## config.mk

```make
export PLATFORM = asap7
export DESIGN_NAME = fetch_pipe_ctrl
export DESIGN_NICKNAME = d
export VERILOG_FILES = /design/src/rtl/fetch_pipe_ctrl_pkg.sv /design/src/rtl/fetch_pipe_ctrl_if_id_reg.sv /design/src/rtl/fetch_pipe_ctrl.sv
export SDC_FILE = /design/constraint.sdc
export NUM_CORES = 1
export LEC_CHECK = 0
export BUFFER_PORTS_ARGS = -buffer_cell BUFx2_ASAP7_75t_R
export CAP_MARGIN = 20
export CELL_PAD_IN_SITES_DETAIL_PLACEMENT = 1
export CELL_PAD_IN_SITES_GLOBAL_PLACEMENT = 2
export CORE_ASPECT_RATIO = 1.2
export CORE_MARGIN = 2.5
export CORE_UTILIZATION = 25
export CORNER = WC
export DETAILED_ROUTE_END_ITERATION = 6
export PLACE_DENSITY_LB_ADDON = 0.1
export SLEW_MARGIN = 20
export SYNTH_ARGS = -nofsm -noshare
export SYNTH_HDL_FRONTEND = slang
export SYNTH_HIERARCHICAL = 1
export SYNTH_MINIMUM_KEEP_SIZE = 0
export SYNTH_SLANG_ARGS = --single-unit
```

## constraint.sdc

```tcl
# times in ps, capacitances in fF
create_clock -name clk -period 1280 [get_ports clk]
set_clock_uncertainty 15 [all_clocks]
set_input_delay 64 -clock clk [delete_from_list [all_inputs] [get_ports clk]]
set_output_delay 64 -clock clk [all_outputs]
set_load 5 [all_outputs]
```

## src/rtl/fetch_pipe_ctrl_pkg.sv

```systemverilog
// fetch_pipe_ctrl_pkg: shared constants for the fetch stage (NOP encoding, FSM states, PC step)
package fetch_pipe_ctrl_pkg;
    localparam logic [31:0] NOP         = 32'h0;
    localparam int          PC_STEP_DEF = 4;
    localparam logic [1:0]  ST_INIT     = 2'd0;
    localparam logic [1:0]  ST_RUN      = 2'd1;
    localparam logic [1:0]  ST_STALL    = 2'd2;
endpackage

```

## src/rtl/fetch_pipe_ctrl_if_id_reg.sv

```systemverilog
// if_id_reg: IF/ID pipeline register with load, bubble and hold.
//   clk, rst_n      clock, async active-low reset
//   load_i          capture {inst_i, pc_plus4_i} as a valid instruction
//   bubble_i        insert NOP with valid=0 (wins over load_i)
//   inst_o, pc_plus4_o, valid_o   register contents
module if_id_reg
    import fetch_pipe_ctrl_pkg::*;
#(
    parameter int PC_WIDTH   = 32,
    parameter int INST_WIDTH = 32
) (
    input  logic                  clk,
    input  logic                  rst_n,
    input  logic                  load_i,
    input  logic                  bubble_i,
    input  logic [INST_WIDTH-1:0] inst_i,
    input  logic [PC_WIDTH-1:0]   pc_plus4_i,
    output logic [INST_WIDTH-1:0] inst_o,
    output logic [PC_WIDTH-1:0]   pc_plus4_o,
    output logic                  valid_o
);
    logic [INST_WIDTH-1:0] inst_q, inst_d;
    logic [PC_WIDTH-1:0]   pc_plus4_q, pc_plus4_d;
    logic                  valid_q, valid_d;

    always_comb begin
        inst_d     = bubble_i ? INST_WIDTH'(NOP) : load_i ? inst_i     : inst_q;
        pc_plus4_d = bubble_i ? '0               : load_i ? pc_plus4_i : pc_plus4_q;
        valid_d    = bubble_i ? 1'b0             : load_i ? 1'b1       : valid_q;
    end

    always_ff @(posedge clk or negedge rst_n) begin
        if (!rst_n) begin
            inst_q     <= INST_WIDTH'(NOP);
            pc_plus4_q <= '0;
            valid_q    <= 1'b0;
        end else begin
            inst_q     <= inst_d;
            pc_plus4_q <= pc_plus4_d;
            valid_q    <= valid_d;
        end
    end

    assign inst_o     = inst_q;
    assign pc_plus4_o = pc_plus4_q;
    assign valid_o    = valid_q;
endmodule

```

## src/rtl/fetch_pipe_ctrl.sv

```systemverilog
// fetch_pipe_ctrl: PC, IF/ID register and INIT/RUN/STALL control honouring hazard-unit stall/flush.
//   clk, rst_n                     clock, async active-low reset
//   pc_write, inst_ld              hazard unit advance permissions (must agree)
//   flush, flush_target            redirect from a taken jump/branch in ID
//   imem_addr, imem_rdata          instruction memory (combinational read)
//   pc_init                        one-cycle pulse when fetch starts after reset
//   if_id_inst/pc_plus4/valid      IF/ID register
//   hs_err                         sticky pc_write/inst_ld disagreement
//   perf_stall_cnt, perf_flush_cnt saturating counters, built only with FETCH_PERF_EN
module fetch_pipe_ctrl
    import fetch_pipe_ctrl_pkg::*;
#(
    parameter int                  PC_WIDTH   = 32,
    parameter int                  INST_WIDTH = 32,
    parameter logic [PC_WIDTH-1:0] RESET_PC   = '0,
    parameter int                  PC_STEP    = PC_STEP_DEF
) (
    input  logic                  clk,
    input  logic                  rst_n,
    input  logic                  pc_write,
    input  logic                  inst_ld,
    input  logic                  flush,
    input  logic [PC_WIDTH-1:0]   flush_target,
    output logic [PC_WIDTH-1:0]   imem_addr,
    input  logic [INST_WIDTH-1:0] imem_rdata,
    output logic                  pc_init,
    output logic [INST_WIDTH-1:0] if_id_inst,
    output logic [PC_WIDTH-1:0]   if_id_pc_plus4,
    output logic                  if_id_valid,
    output logic                  hs_err,
    output logic [31:0]           perf_stall_cnt,
    output logic [31:0]           perf_flush_cnt
);
    logic [1:0]          state_q, state_d;
    logic [PC_WIDTH-1:0] pc_q, pc_d, pc_next;
    logic                pc_init_q, hs_err_q, hs_err_d;
    logic                run, do_flush, advance, stall;

    // Flush outranks everything; any non-advancing combination (including a
    // mismatch) holds PC and IF/ID so no instruction is lost.
    always_comb begin
        run      = state_q != ST_INIT;
        pc_next  = pc_q + PC_WIDTH'(PC_STEP);
        do_flush = run && flush;
        advance  = run && !flush && pc_write && inst_ld;
        stall    = run && !flush && !(pc_write && inst_ld);
        pc_d     = do_flush ? flush_target : advance ? pc_next : pc_q;
        state_d  = stall ? ST_STALL : ST_RUN;
        hs_err_d = hs_err_q || (stall && (pc_write ^ inst_ld));
    end

    always_ff @(posedge clk or negedge rst_n) begin
        if (!rst_n) begin
            state_q   <= ST_INIT;
            pc_q      <= RESET_PC;
            pc_init_q <= 1'b0;
            hs_err_q  <= 1'b0;
        end else begin
            state_q   <= state_d;
            pc_q      <= pc_d;
            pc_init_q <= !run;
            hs_err_q  <= hs_err_d;
        end
    end

    if_id_reg #(.PC_WIDTH(PC_WIDTH), .INST_WIDTH(INST_WIDTH)) u_if_id (
        .clk        (clk),
        .rst_n      (rst_n),
        .load_i     (advance),
        .bubble_i   (do_flush || !run),
        .inst_i     (imem_rdata),
        .pc_plus4_i (pc_next),
        .inst_o     (if_id_inst),
        .pc_plus4_o (if_id_pc_plus4),
        .valid_o    (if_id_valid)
    );

`ifdef FETCH_PERF_EN
    logic [31:0] stall_cnt_q, flush_cnt_q;

    always_ff @(posedge clk or negedge rst_n) begin
        if (!rst_n) begin
            stall_cnt_q <= '0;
            flush_cnt_q <= '0;
        end else begin
            if (stall && stall_cnt_q != '1)
                stall_cnt_q <= stall_cnt_q + 32'd1;
            if (do_flush && flush_cnt_q != '1)
                flush_cnt_q <= flush_cnt_q + 32'd1;
        end
    end

    assign perf_stall_cnt = stall_cnt_q;
    assign perf_flush_cnt = flush_cnt_q;
`else
    assign perf_stall_cnt = '0;
    assign perf_flush_cnt = '0;
`endif

    assign imem_addr = pc_q;
    assign pc_init   = pc_init_q;
    assign hs_err    = hs_err_q;
endmodule
```

## After elaboration in Yosys (flattened, before gate mapping)

Index checks and enable logic that the tools add are counted.
Widths: inputs -> output; s select.

- Flip-flop bits (word level): 101
- Logic and storage cells: 32
- Output and inout port bits: 163

- Add/sub/neg operators: 1
- Bitwise gates (word level): 1
- Muxes and demuxes: 8
- Reduce and logical (&&, ||, !) cells: 15

Operators with widths:

| kind | number |
|---|---|
| $mux 32 | 5 |
| $add 32x3->32 const B | 1 |
| $logic_and 1x1->1 | 7 |
| $reduce_bool 2->1 | 3 |
| $logic_not 1->1 | 3 |
| $logic_or 1x1->1 | 2 |
| $mux 1 | 2 |
| $mux 2 | 1 |
| $xor 1x1->1 | 1 |

## Depth between registers and ports, before layout

Gate-level depths: netlist (run 1).

- Word-level depth: 6
- Gate-level depth with buffers: 9

## Modules after synthesis

Netlist (run 1), hierarchy kept.

Modules (own cells, without submodules):

| module | times used | cells each | area an instance (um^2) |
|---|---|---|---|
| if_id_reg | 1 | 346 | 48.989 |
| fetch_pipe_ctrl | 1 | 332 | 40.285 |

## Least setup slack after synthesis (run 1)

Ideal clock, no wire load.

- Kind: reg-to-reg
- From: reg pc_q[2] (netlist: imem_addr[2])
- To: reg u_if_id.pc_plus4_q[22] (netlist: u_if_id/pc_plus4_o[22])
- Library setup time: 34.0 ps
- Data arrival time: 538.0 ps
- Path slack: 693.0 ps
- Path buffers: 2
- Data required time: 1231.0 ps
- Clock period less this slack: 587.0 ps
- Stages on the path, launching flop included: 10
- Cells stage by stage: DFFASRHQNx1 -> OR5x1 -> BUFx3 -> OR5x1 -> BUFx3 -> OR4x1 -> OAI21x1 -> AND2x2 -> AND2x2 -> OA21x2

- Word-level cells in the longest chain between the ends: 3

RTL lines:

| item | line | RTL |
|---|---|---|
| from (decl) | fetch_pipe_ctrl.sv:35 | `logic [PC_WIDTH-1:0] pc_q, pc_d, pc_next;` |
| from (signal assigned) | fetch_pipe_ctrl.sv:60 | `pc_q <= pc_d;` |
| $add 32x3->32 | fetch_pipe_ctrl.sv:43 | `pc_next = pc_q + PC_WIDTH'(PC_STEP);` |
| via pc_next[22] | fetch_pipe_ctrl.sv:35 |  |
| $mux 32 (2 in a row) | fetch_pipe_ctrl_if_id_reg.sv:28 | `pc_plus4_d = bubble_i ? '0 : load_i ? pc_plus4_i : pc_plus4_q;` |
| to (signal assigned) | fetch_pipe_ctrl_if_id_reg.sv:39 | `pc_plus4_q <= pc_plus4_d;` |
| to (decl) | fetch_pipe_ctrl_if_id_reg.sv:23 | `logic [PC_WIDTH-1:0] pc_plus4_q, pc_plus4_d;` |

The timed path passes the listed nets, and every way through them passes these cells. The select of a mux whose other input is x is not followed.
A chain may end at the register's enable or synchronous reset.

## Final worst setup path (run 1)

- From: reg state_q[1]
- To: reg pc_q[26] (netlist: imem_addr[26])

- Word-level cells in the longest chain between the ends: 5
- Elaborated cells on any way between the ends: 7

RTL lines:

| item | line | RTL |
|---|---|---|
| from (decl) | fetch_pipe_ctrl.sv:34 | `logic [1:0] state_q, state_d;` |
| from (signal assigned) | fetch_pipe_ctrl.sv:59 | `state_q <= state_d;` |
| $reduce_bool 2->1 (*) | fetch_pipe_ctrl.sv:42 | `run = state_q != ST_INIT;` |
| $logic_and 1x1->1 (3 in a row) | fetch_pipe_ctrl.sv:45 | `advance = run && !flush && pc_write && inst_ld;` |
| $reduce_bool 2->1 (no line) | - |  |

Every way passes the cells marked *; elsewhere a longest branch is shown, timed or not.

==> results.py, run 1 <==
metrics = {
    "cts": {
        "cts_made_buffers": 9,
        "numClockSinks": 101,
        "clock_latency_ps": 101,
        "ctsHoldBuffers": 63,
        "cts_tree": "built",
        "postCtsSetupBuffers": 0,
        "h-tree-depth": 3,
        "cts_buffer_depth": 2,
        "clkTransAtPathRegs_ps": 44,
        "cts-root-buf": "BUFx4",
    },
    "logic_synthesis": {
        "synthSimpleGateAreaFrac": 0.2130,
        "synth_compound_area_frac": 0.1687,
        "yosys_most_used_dff": "DFFASRHQNx1",
        "yosysWarnings": 33,
        "ys_types": 35,
        "synth_top_area_frac": 0.4289,
        "synth-xor-area-share": 0.03413,
        "synth_comb_area_leader": "simple AND/OR/NAND/NOR gates",
        "synth_cells": 678,
        "synth_common_cells": "INVx1 (108), DFFASRHQNx1 (101), BUFx2 (78)",
        "synth_top_cell_by_area": "DFFASRHQNx1",
        "ys_seq_area_frac": 0.4289,
        "netlist_top_cells_area": "DFFASRHQNx1 (43%), OA21x2 (8.3%), AND2x2 (7.4%)",
        "syn_avg_cell_area_um2": 0.1317,
        "ys_ff_latch": 101,
        "synthArstFlopShare": 1.000,
        "yosysMostFrequentCell": "INVx1",
        "netlist_area_um2": 89.27,
        "yosys.area_share.adder": 0,
    },
    "drt": {
        "via_count": 6564,
        "drt_first_iter_violations": 142,
        "wl_m3_um": 1194,
        "dr_wl_m4_um": 372,
        "ant_nets": 0,
        "wl_per_cell_um": 2.464,
        "routed_via_density": 5.703,
        "wl_m2_um": 1131,
        "drc_errors": 0,
        "drt_wl_total_um": 2836,
        "first_pass_iters": 4,
    },
    "floorplan": {
        "die_area_um2": 571.8,
        "initial_core_util": 0.2567,
        "die_y_um": 25.70,
        "rows": 75,
        "io_pins": 232,
        "core_area_um2": 347.7,
        "die_w_um": 22.25,
    },
    "setup_path": {
        "r2r_end": "imem_addr[26]",
        "crit_family": "buffers and inverters",
        "path_cells": "AOI21x1 -> NAND3x1 -> BUFx2 -> INVx4 -> BUFx3 -> AND5x1 -> AO221x1",
        "rr_worst_depth": 7,
        "ff2ff_setup_slack_ps": 630,
        "worstSetupPathType": "reg -> reg",
        "crit_path_end_kind": "register",
        "cp_data_required_time_ps": 1337,
        "cp-start-kind": "register",
        "worstPathMaxFanout": 56,
        "max_stage_delay_ps": 144,
        "critPathSlowestCell": "BUFx3",
        "worstPathArrival_ps": 708,
        "timing.rr.start": "state_q[1]",
        "cp_num_buf_inv": 3,
    },
    "power": {
        "totalPowerFinal_uw": 164.2,
        "p_leak_nw": 1222,
        "ir_worst_vdd_mv": 0.3344,
        "power_density_nw_per_um2": 1472,
    },
    "placed_design": {
        "post_dp_cell_area_um2": 104.6,
        "placedCellCount": 1065,
        "dpl.hpwl_um": 2187,
        "gp_congestion": 0.5271,
        "port_buffers": 167,
    },
    "sta": {
        "tns_ps": 0,
        "timing.slew.headroom": 0.3142,
        "whs_ps": 8.798,
        "final_max_slew_viol_count": 0,
        "hold_viol": 0,
        "fmax_mhz": 1538,
        "worst_pin_slew_ps": 219.4,
        "setup_violations": 0,
        "grt_setup_unrepaired": "false",
        "finalWorstPathRequiredPeriod_ps": 650.3,
        "final.period_utilization": 0.5081,
    },
    "finish": {
        "synthToLayoutAreaGrowth_pct": 24.96,
        "fin_area_um2": 111.6,
        "layout.nets": 1065,
        "drive_gt1_frac": 0.4486,
        "antennaDiodeCount": 0,
        "fin_cells": 1151,
    },
    "run_status": {
        "outcome": "complete, no violations",
    },
    "worst_hold_path": {
        "min_to": "imem_addr[21]",
        "min_path_cells": 3,
        "holdCritStartpoint": "flush_target[21]",
        "worstHoldPathType": "in -> reg",
    },
    "grt": {
        "grt_pass1_wl_um": 4199,
        "gr-total-overflow": 0,
        "grt_use_total": 0.05945,
        "grt_pass1_vias": 6430,
        "grt_max_degree": 68,
    },
    "flow_run": {
        "cap_viol_max_count": 0,
    },
}
-- stage by stage --
stage          setup slack (ps)  utilization
2_1_floorplan             693.0            -
3_3_place_gp              629.7       0.3008
3_5_place_dp              626.6       0.3008
4_1_cts                   619.9       0.3193
5_1_grt                   596.4       0.3208
6_report                  629.7       0.3208
-- logic make-up after synthesis --
group / count (synthesis)
AO/OA/AOI/OAI: 142
XOR/XNOR: 19
other: 3
flip-flops: 101
AND/OR/NAND/NOR: 206
buffers and inverters: 207
-- worst max-delay path by stage --
| stage | endpoint | cells after the start | from | slack [ps] |
|---|---|---|---|---|
| floorplan | u_if_id/pc_plus4_o[22] | 9 | imem_addr[2] | 693 |
| global placement | imem_addr[26] | 7 | state_q[1] | 630 |
| detailed placement | imem_addr[26] | 7 | state_q[1] | 627 |
| CTS | imem_addr[26] | 7 | state_q[1] | 620 |
| global route | imem_addr[26] | 7 | state_q[1] | 596 |
| finish | imem_addr[26] | 7 | state_q[1] | 630 |
-- worst min-delay path, cell delays in order --
cell and delay [ps]:
BUFx2 23, BUFx2 27, AO221x1 39
-- routing by layer --
metal  up-vias  GRT usage  part of all wire
M1        2548          -                 -
M2        3590     0.1224              0.40
M3         305     0.1059              0.42
M4         119    0.04417              0.13
M5           2    0.02147             0.048
M6           0  0.0003132           0.00035
M7           -          0                 0
-- registers in the layout, summed over array words and instances, names as in the netlist --
register and flops:
imem_addr 32, u_if_id/inst_o 32, u_if_id/pc_plus4_o 32, state_q 2, hs_err 1, pc_init 1, u_if_id/valid_o 1
-- final cells by class --
type,instances,area [um^2]
well taps,150,4.374
flip-flops and latches,101,38.29
fillers,2137,236.2
inverters,108,4.797
clock buffers,16,1.764
repair buffers,244,17.99
multi-input cells,367,37.12
tie cells,165,7.217
-- power by group --
group / switching, mW / internal, mW
sequential: 0.00584 / 0.0547
clock: 0.0246 / 0.0189
combinational: 0.0358 / 0.0232
total: 0.0662 / 0.0968
-- layout by cell type (no fill, tap or decap), types with 2 or more instances in the layout --
cell / instances
AND2x2: 76
AND2x4: 5
AND3x1: 2
AND4x1: 2
AND5x1: 2
AO21x1: 31
AO221x1: 4
AO22x1: 12
AO32x1: 6
AOI21x1: 6
BUFx2: 244
BUFx4: 9
BUFx6f: 2
BUFx8: 2
DFFASRHQNx1: 101
INVx1: 106
NAND2x1: 2
NOR2x1: 71
NOR3x1: 3
OA21x2: 73
OAI21x1: 6
OR2x2: 11
OR3x1: 14
OR4x1: 12
OR5x1: 5
TIEHIx1: 101
TIELOx1: 64
XNOR2x2: 17
XOR2x2: 2
Note: power is estimated with default switching activity, not from simulation.
==> run 2, diff against run 1 <==
clock period = 640 ps   (was 1280 ps; I/O delays follow)
==> results.py, run 2 (synthesis results as in run 1) <==
metrics = {
    "power": {
        "ir_worst_vdd_mv": 0.6830,
        "pwr-share-seq": 0.356,
        "netSwitchingFraction": 0.4069,
        "p_int_uw": 199.2,
        "switching_power_uw": 137.5,
        "pwr-share-clk": 0.266,
        "power_density_nw_per_um2": 2875,
        "combPwrFrac": 0.378,
        "p_leak_nw": 1313,
    },
    "finish": {
        "final_common_cell": "BUFx2",
        "fin_area_um2": 117.6,
        "synthToLayoutAreaGrowth_pct": 31.68,
        "antennaDiodeCount": 0,
        "drive_gt1_frac": 0.4889,
        "layout_common_cells": "BUFx2 (317), INVx1 (106), DFFASRHQNx1 (101), TIEHIx1 (101), AND2x2 (76)",
        "layout.nets": 1144,
    },
    "grt": {
        "grt_pass1_wl_um": 4289,
        "grt_max_degree": 68,
        "grt_pass1_vias": 6814,
        "gr-total-overflow": 0,
        "grt_use_total": 0.06092,
    },
    "drt": {
        "wl_per_cell_um": 2.382,
        "drt_wl_total_um": 2930,
        "dr_wl_m4_um": 342,
        "ant_nets": 0,
        "via_count": 7000,
        "drc_errors": 0,
        "first_pass_iters": 4,
        "wl_m3_um": 1253,
        "wl_m2_um": 1200,
        "drt_first_iter_violations": 100,
        "routed_via_density": 5.691,
    },
    "sta": {
        "fmax_mhz": 1723,
        "timing.slew.headroom": 0.4505,
        "hold_viol": 0,
        "final.period_utilization": 0.9067,
        "worst_pin_slew_ps": 175.8,
        "setup_violations": 0,
        "whs_ps": 4.780,
        "final_max_slew_viol_count": 0,
        "grt_setup_unrepaired": "false",
        "tns_ps": 0,
        "finalWorstPathRequiredPeriod_ps": 580.3,
    },
    "cts": {
        "clock_latency_ps": 101,
        "cts-root-buf": "BUFx4",
        "cts_buffer_depth": 2,
        "numClockSinks": 101,
        "clkTransAtPathRegs_ps": 45,
        "h-tree-depth": 3,
        "cts_made_buffers": 9,
        "cts_tree": "built",
    },
    "placed_design": {
        "gp_congestion": 0.5276,
        "port_buffers": 167,
        "dpl.hpwl_um": 2219,
        "post_dp_cell_area_um2": 105.5,
    },
    "worst_hold_path": {
        "worstHoldPathType": "in -> reg",
        "holdCritStartpoint": "flush",
    },
    "setup_path": {
        "timing.rr.start": "imem_addr[4]",
        "worstPathMaxFanout": 8,
        "worstPathArrival_ps": 639,
        "crit_path_end_kind": "register",
        "crit_start": "imem_addr[4]",
        "ff2ff_setup_slack_ps": 60,
        "cp-start-kind": "register",
        "cp_data_required_time_ps": 698,
        "worstSetupPathType": "reg -> reg",
    },
    "floorplan": {
        "die_area_um2": 571.8,
        "die_y_um": 25.70,
        "die_w_um": 22.25,
        "io_pins": 232,
        "core_area_um2": 347.7,
        "initial_core_util": 0.2567,
        "rows": 75,
    },
    "run_status": {
        "outcome": "complete, no violations",
    },
    "flow_run": {
        "cap_viol_max_count": 0,
    },
}
==> run 2: critical path: stages (launching register included) <==
cell	delay [ps]
DFFASRHQNx1	106
OR5x1	110
OR5x1	119
OR4x1	82
OAI21x1	26
AND2x2	36
AND2x2	27
OA21x2	29
==> run 2: power by group through the flow <==
| stage | clock network [mW] | registers (mW) | logic, mW |
|---|---|---|---|
| 5_1_grt | 0.0965 | 0.122 | 0.136 |
| 3_5_place_dp | 0 | 0.124 | 0.117 |
| 2_1_floorplan | 0 | 0.122 | 0.0935 |
| 3_3_place_gp | 0 | 0.124 | 0.117 |
| 6_report | 0.0899 | 0.120 | 0.128 |
| 4_1_cts | 0.0923 | 0.121 | 0.129 |
==> run 2: layer usage <==
metal,share of wire,track usage,up-vias
M1,-,-,2706
M2,0.41,0.1290,3852
M3,0.43,0.1104,324
M4,0.12,0.04016,114
M5,0.045,0.02043,4
M6,0.0010,0.0005220,0
M7,0,0,-
==> run 2: what timing repair did <==
item / 4_1_cts / 5_1_grt
endpoints found under the hold margin: 131 / 4
hold buffers: 135 / 4
setup buffers: 0 / 0
==> run 2: metrics by stage <==
step	utilization	std cells	worst slack [ps]	total power, mW
floorplan	-	840	52.96	0.2154
global placement	0.3034	1075	64.23	0.2408
detailed placement	0.3034	1075	63.83	0.2406
CTS	0.3372	1226	57.32	0.3419
global route	0.3381	1230	41.52	0.3540
finish	0.3381	1230	59.70	0.3380
==> run 2: layout make-up <==
cell class              count  area (um^2)
flip-flops and latches    101        38.29
clock buffers              14        1.648
multi-input cells         367        37.12
well taps                 150        4.374
inverters                 108        4.797
clock inverters             2       0.1604
fillers                  2236        230.2
repair buffers            323        23.95
tie cells                 165        7.217
==> run 2: final timing paths <==
| kind | end | cells after the start |
|---|---|---|
| worst max-delay path | u_if_id/pc_plus4_o[22] | 7 |
| worst min-delay path | hs_err | 5 |
| worst max register to register | u_if_id/pc_plus4_o[22] | 7 |
| worst min register to register | hs_err | 2 |
| max in group asynchronous | imem_addr[4] | 4 |
| min in group asynchronous | u_if_id/pc_plus4_o[23] | 4 |
==> run 3, diff against run 2 <==
CTS_BUF_LIST = BUFx4_ASAP7_75t_R BUFx8_ASAP7_75t_R   (was not set)
SYNTH_HIERARCHICAL = not set   (was 1)
SYNTH_MINIMUM_KEEP_SIZE = not set   (was 0)
TNS_END_PERCENT = 1   (was not set)
==> results.py, run 3 <==
metrics = {
    "run_status": {
        "outcome": "complete, no violations",
    },
    "logic_synthesis": {
        "synth_top_cell_by_area": "DFFASRHQNx1",
        "synth_common_cells": "INVx1 (109), DFFASRHQNx1 (101), BUFx2 (94)",
        "ys_ff_latch": 101,
        "yosysMostFrequentCell": "INVx1",
        "synth_cells": 522,
        "synthArstFlopShare": 1.000,
        "netlist_area_um2": 73.72,
        "yosysWarnings": 1,
        "ys_seq_area_frac": 0.5194,
        "ys_types": 28,
        "yosys_most_used_dff": "DFFASRHQNx1",
        "netlist_top_cells_area": "DFFASRHQNx1 (52%), BUFx2 (9.3%), AO22x1 (6.9%)",
        "syn_avg_cell_area_um2": 0.1412,
        "synth_top_area_frac": 0.5194,
    },
    "floorplan": {
        "die_area_um2": 492.3,
        "initial_core_util": 0.2573,
        "die_y_um": 23.81,
        "core_area_um2": 286.5,
        "io_pins": 232,
        "die_w_um": 20.68,
        "rows": 68,
    },
    "power": {
        "totalPowerFinal_uw": 323.5,
        "switching_power_uw": 134.9,
        "pwr-share-seq": 0.382,
        "combPwrFrac": 0.378,
        "netSwitchingFraction": 0.4171,
        "pwr-share-clk": 0.240,
        "p_leak_nw": 1025,
        "power_density_nw_per_um2": 3029,
        "ir_worst_vdd_mv": 0.8418,
        "p_int_uw": 187.5,
    },
    "flow_run": {
        "cap_viol_max_count": 0,
    },
    "sta": {
        "final.period_utilization": 0.9416,
        "final_max_slew_viol_count": 0,
        "setup_violations": 0,
        "grt_setup_unrepaired": "false",
        "fmax_mhz": 1659,
        "tns_ps": 0,
        "finalWorstPathRequiredPeriod_ps": 602.6,
        "worst_pin_slew_ps": 229.6,
        "timing.slew.headroom": 0.2825,
        "hold_viol": 0,
    },
    "drt": {
        "dr_wl_m4_um": 327,
        "ant_nets": 0,
        "drc_errors": 0,
        "drt_wl_total_um": 2660,
        "first_pass_iters": 4,
        "drt_first_iter_violations": 173,
        "via_count": 6320,
        "wl_m2_um": 972,
        "wl_m3_um": 1207,
        "wl_per_cell_um": 2.388,
        "routed_via_density": 5.673,
    },
    "setup_path": {
        "cp_data_required_time_ps": 699,
        "r2r_end": "imem_addr[28]",
        "ff2ff_setup_slack_ps": 37,
        "worstSetupPathType": "reg -> reg",
        "cp-start-kind": "register",
        "worstPathMaxFanout": 6,
        "endpoint": "imem_addr[28]",
        "timing.rr.start": "imem_addr[5]",
        "critPathSlowestCell": "DFFASRHQNx1",
        "max_stage_delay_ps": 120,
        "cp.depth": 8,
        "crit_start": "imem_addr[5]",
        "crit_path_end_kind": "register",
        "crit_family": "simple AND/OR/NAND/NOR gates",
        "path_cells": "OR5x1 -> BUFx2 -> OR5x1 -> OR4x1 -> NAND2x1 -> AND3x1 -> AO221x1 -> BUFx2",
        "rr_worst_depth": 8,
        "worstPathArrival_ps": 662,
        "cp_num_buf_inv": 2,
    },
    "grt": {
        "grt_use_m4": 0.04085,
        "grt_busiest_layer": "M3",
        "grt_pass1_vias": 6423,
        "gr-total-overflow": 0,
        "grtUsagem2": 0.1238,
        "grt_max_degree": 54,
        "grt_use_total": 0.06429,
        "grt_pass1_wl_um": 3930,
        "grt_use_m3": 0.1281,
    },
    "placed_design": {
        "dpl.hpwl_um": 2047,
        "placedCellCount": 906,
        "gp_congestion": 0.5332,
        "port_buffers": 167,
    },
    "cts": {
        "cts_buffer_depth": 2,
        "h-tree-depth": 3,
        "numClockSinks": 101,
        "cts-root-buf": "BUFx4",
        "clkTransAtPathRegs_ps": 44,
        "cts_made_buffers": 9,
        "cts_tree": "built",
        "clock_latency_ps": 100,
    },
    "finish": {
        "fin_cells": 1114,
        "utilization": 0.3727,
        "layout.nets": 1042,
        "layout_common_cells": "BUFx2 (365), INVx1 (109), DFFASRHQNx1 (101), TIEHIx1 (101), TIELOx1 (64)",
        "final_common_cell": "BUFx2",
        "drive_gt1_frac": 0.4233,
        "antennaDiodeCount": 0,
        "synthToLayoutAreaGrowth_pct": 44.86,
    },
    "worst_hold_path": {
        "worstHoldPathType": "in -> reg",
    },
}
-- run 3: cell types whose count changed after synthesis, moves of 9 or more --
cell     before  now
NAND2x1       2   18
AO221x1       4   13
AO22x1       12   39
XNOR2x2      17    5
AND2x2       76    5
AO32x1        6   20
OA21x2       73    2
BUFx2        78   94
NOR2x1       71    7
-- run 3: layout make-up --
type	count	area, um^2
multi-input cells	215	23.58
clock inverters	6	0.4520
inverters	109	4.768
flip-flops and latches	101	38.29
fillers	1891	179.7
repair buffers	372	27.43
well taps	136	3.966
clock buffers	10	1.094
tie cells	165	7.217
-- run 3: cells by family after synthesis --
group | synth area share
AOI/OAI and AO/OA | 0.2095
xor gates and xnor gates | 0.01523
other | 0.001187
and+or+nand+nor | 0.09513
DFF | 0.5194
buffers and inverters | 0.1596
-- run 3: worst reg2reg max path, stage delays in order (launching register included) --
cell,delay (ps)
DFFASRHQNx1,120
OR5x1,88
BUFx2,46
OR5x1,103
OR4x1,78
NAND2x1,22
AND3x1,45
AO221x1,34
BUFx2,29
-- run 3: how the worst min path moves through the flow --
| stage | from | to | slack, ps | cells past startpoint |
|---|---|---|---|---|
| 2_1_floorplan | rst_n | hs_err | -11 | 0 |
| 3_3_place_gp | imem_rdata[0] | u_if_id.inst_o[0] | 52 | 2 |
| 3_5_place_dp | imem_rdata[9] | u_if_id.inst_o[9] | 53 | 2 |
| 4_1_cts | flush_target[18] | imem_addr[18] | -28 | 3 |
| 5_1_grt | flush_target[21] | imem_addr[21] | 0.8 | 4 |
| 6_report | flush_target[21] | imem_addr[21] | 9 | 4 |
-- run 3: layer usage --
layer,vias up,share of wire
M1,2406,-
M2,3433,0.37
M3,371,0.45
M4,110,0.12
M5,0,0.058
M6,0,0
M7,-,0
-- run 3: stage by stage --
stage | cell area, um^2 | setup slack [ps] | hold slack, ps
after floorplan | 80.85 | 81.33 | -11.25
after global placement | 91.14 | 73.74 | 52.23
after detailed placement | 91.14 | 69.20 | 52.53
after CTS | 106.3 | 37.15 | -27.56
after global routing | 106.8 | 21.43 | 0.8410
final | 106.8 | 37.39 | 9.333
-- run 3: power groups by stage --
stage	registers (mW)	logic (mW)	clock network, mW
3_3_place_gp	0.127	0.104	0
6_report	0.124	0.122	0.0777
3_5_place_dp	0.127	0.105	0
5_1_grt	0.124	0.130	0.0849
2_1_floorplan	0.126	0.0776	0
4_1_cts	0.124	0.122	0.0807
-- run 3: repair_timing --
action	4_1_cts	5_1_grt
setup buffers	0	0
endpoints found under the setup margin	0	0
hold endpoints to repair	118	4
hold buffers	186	6
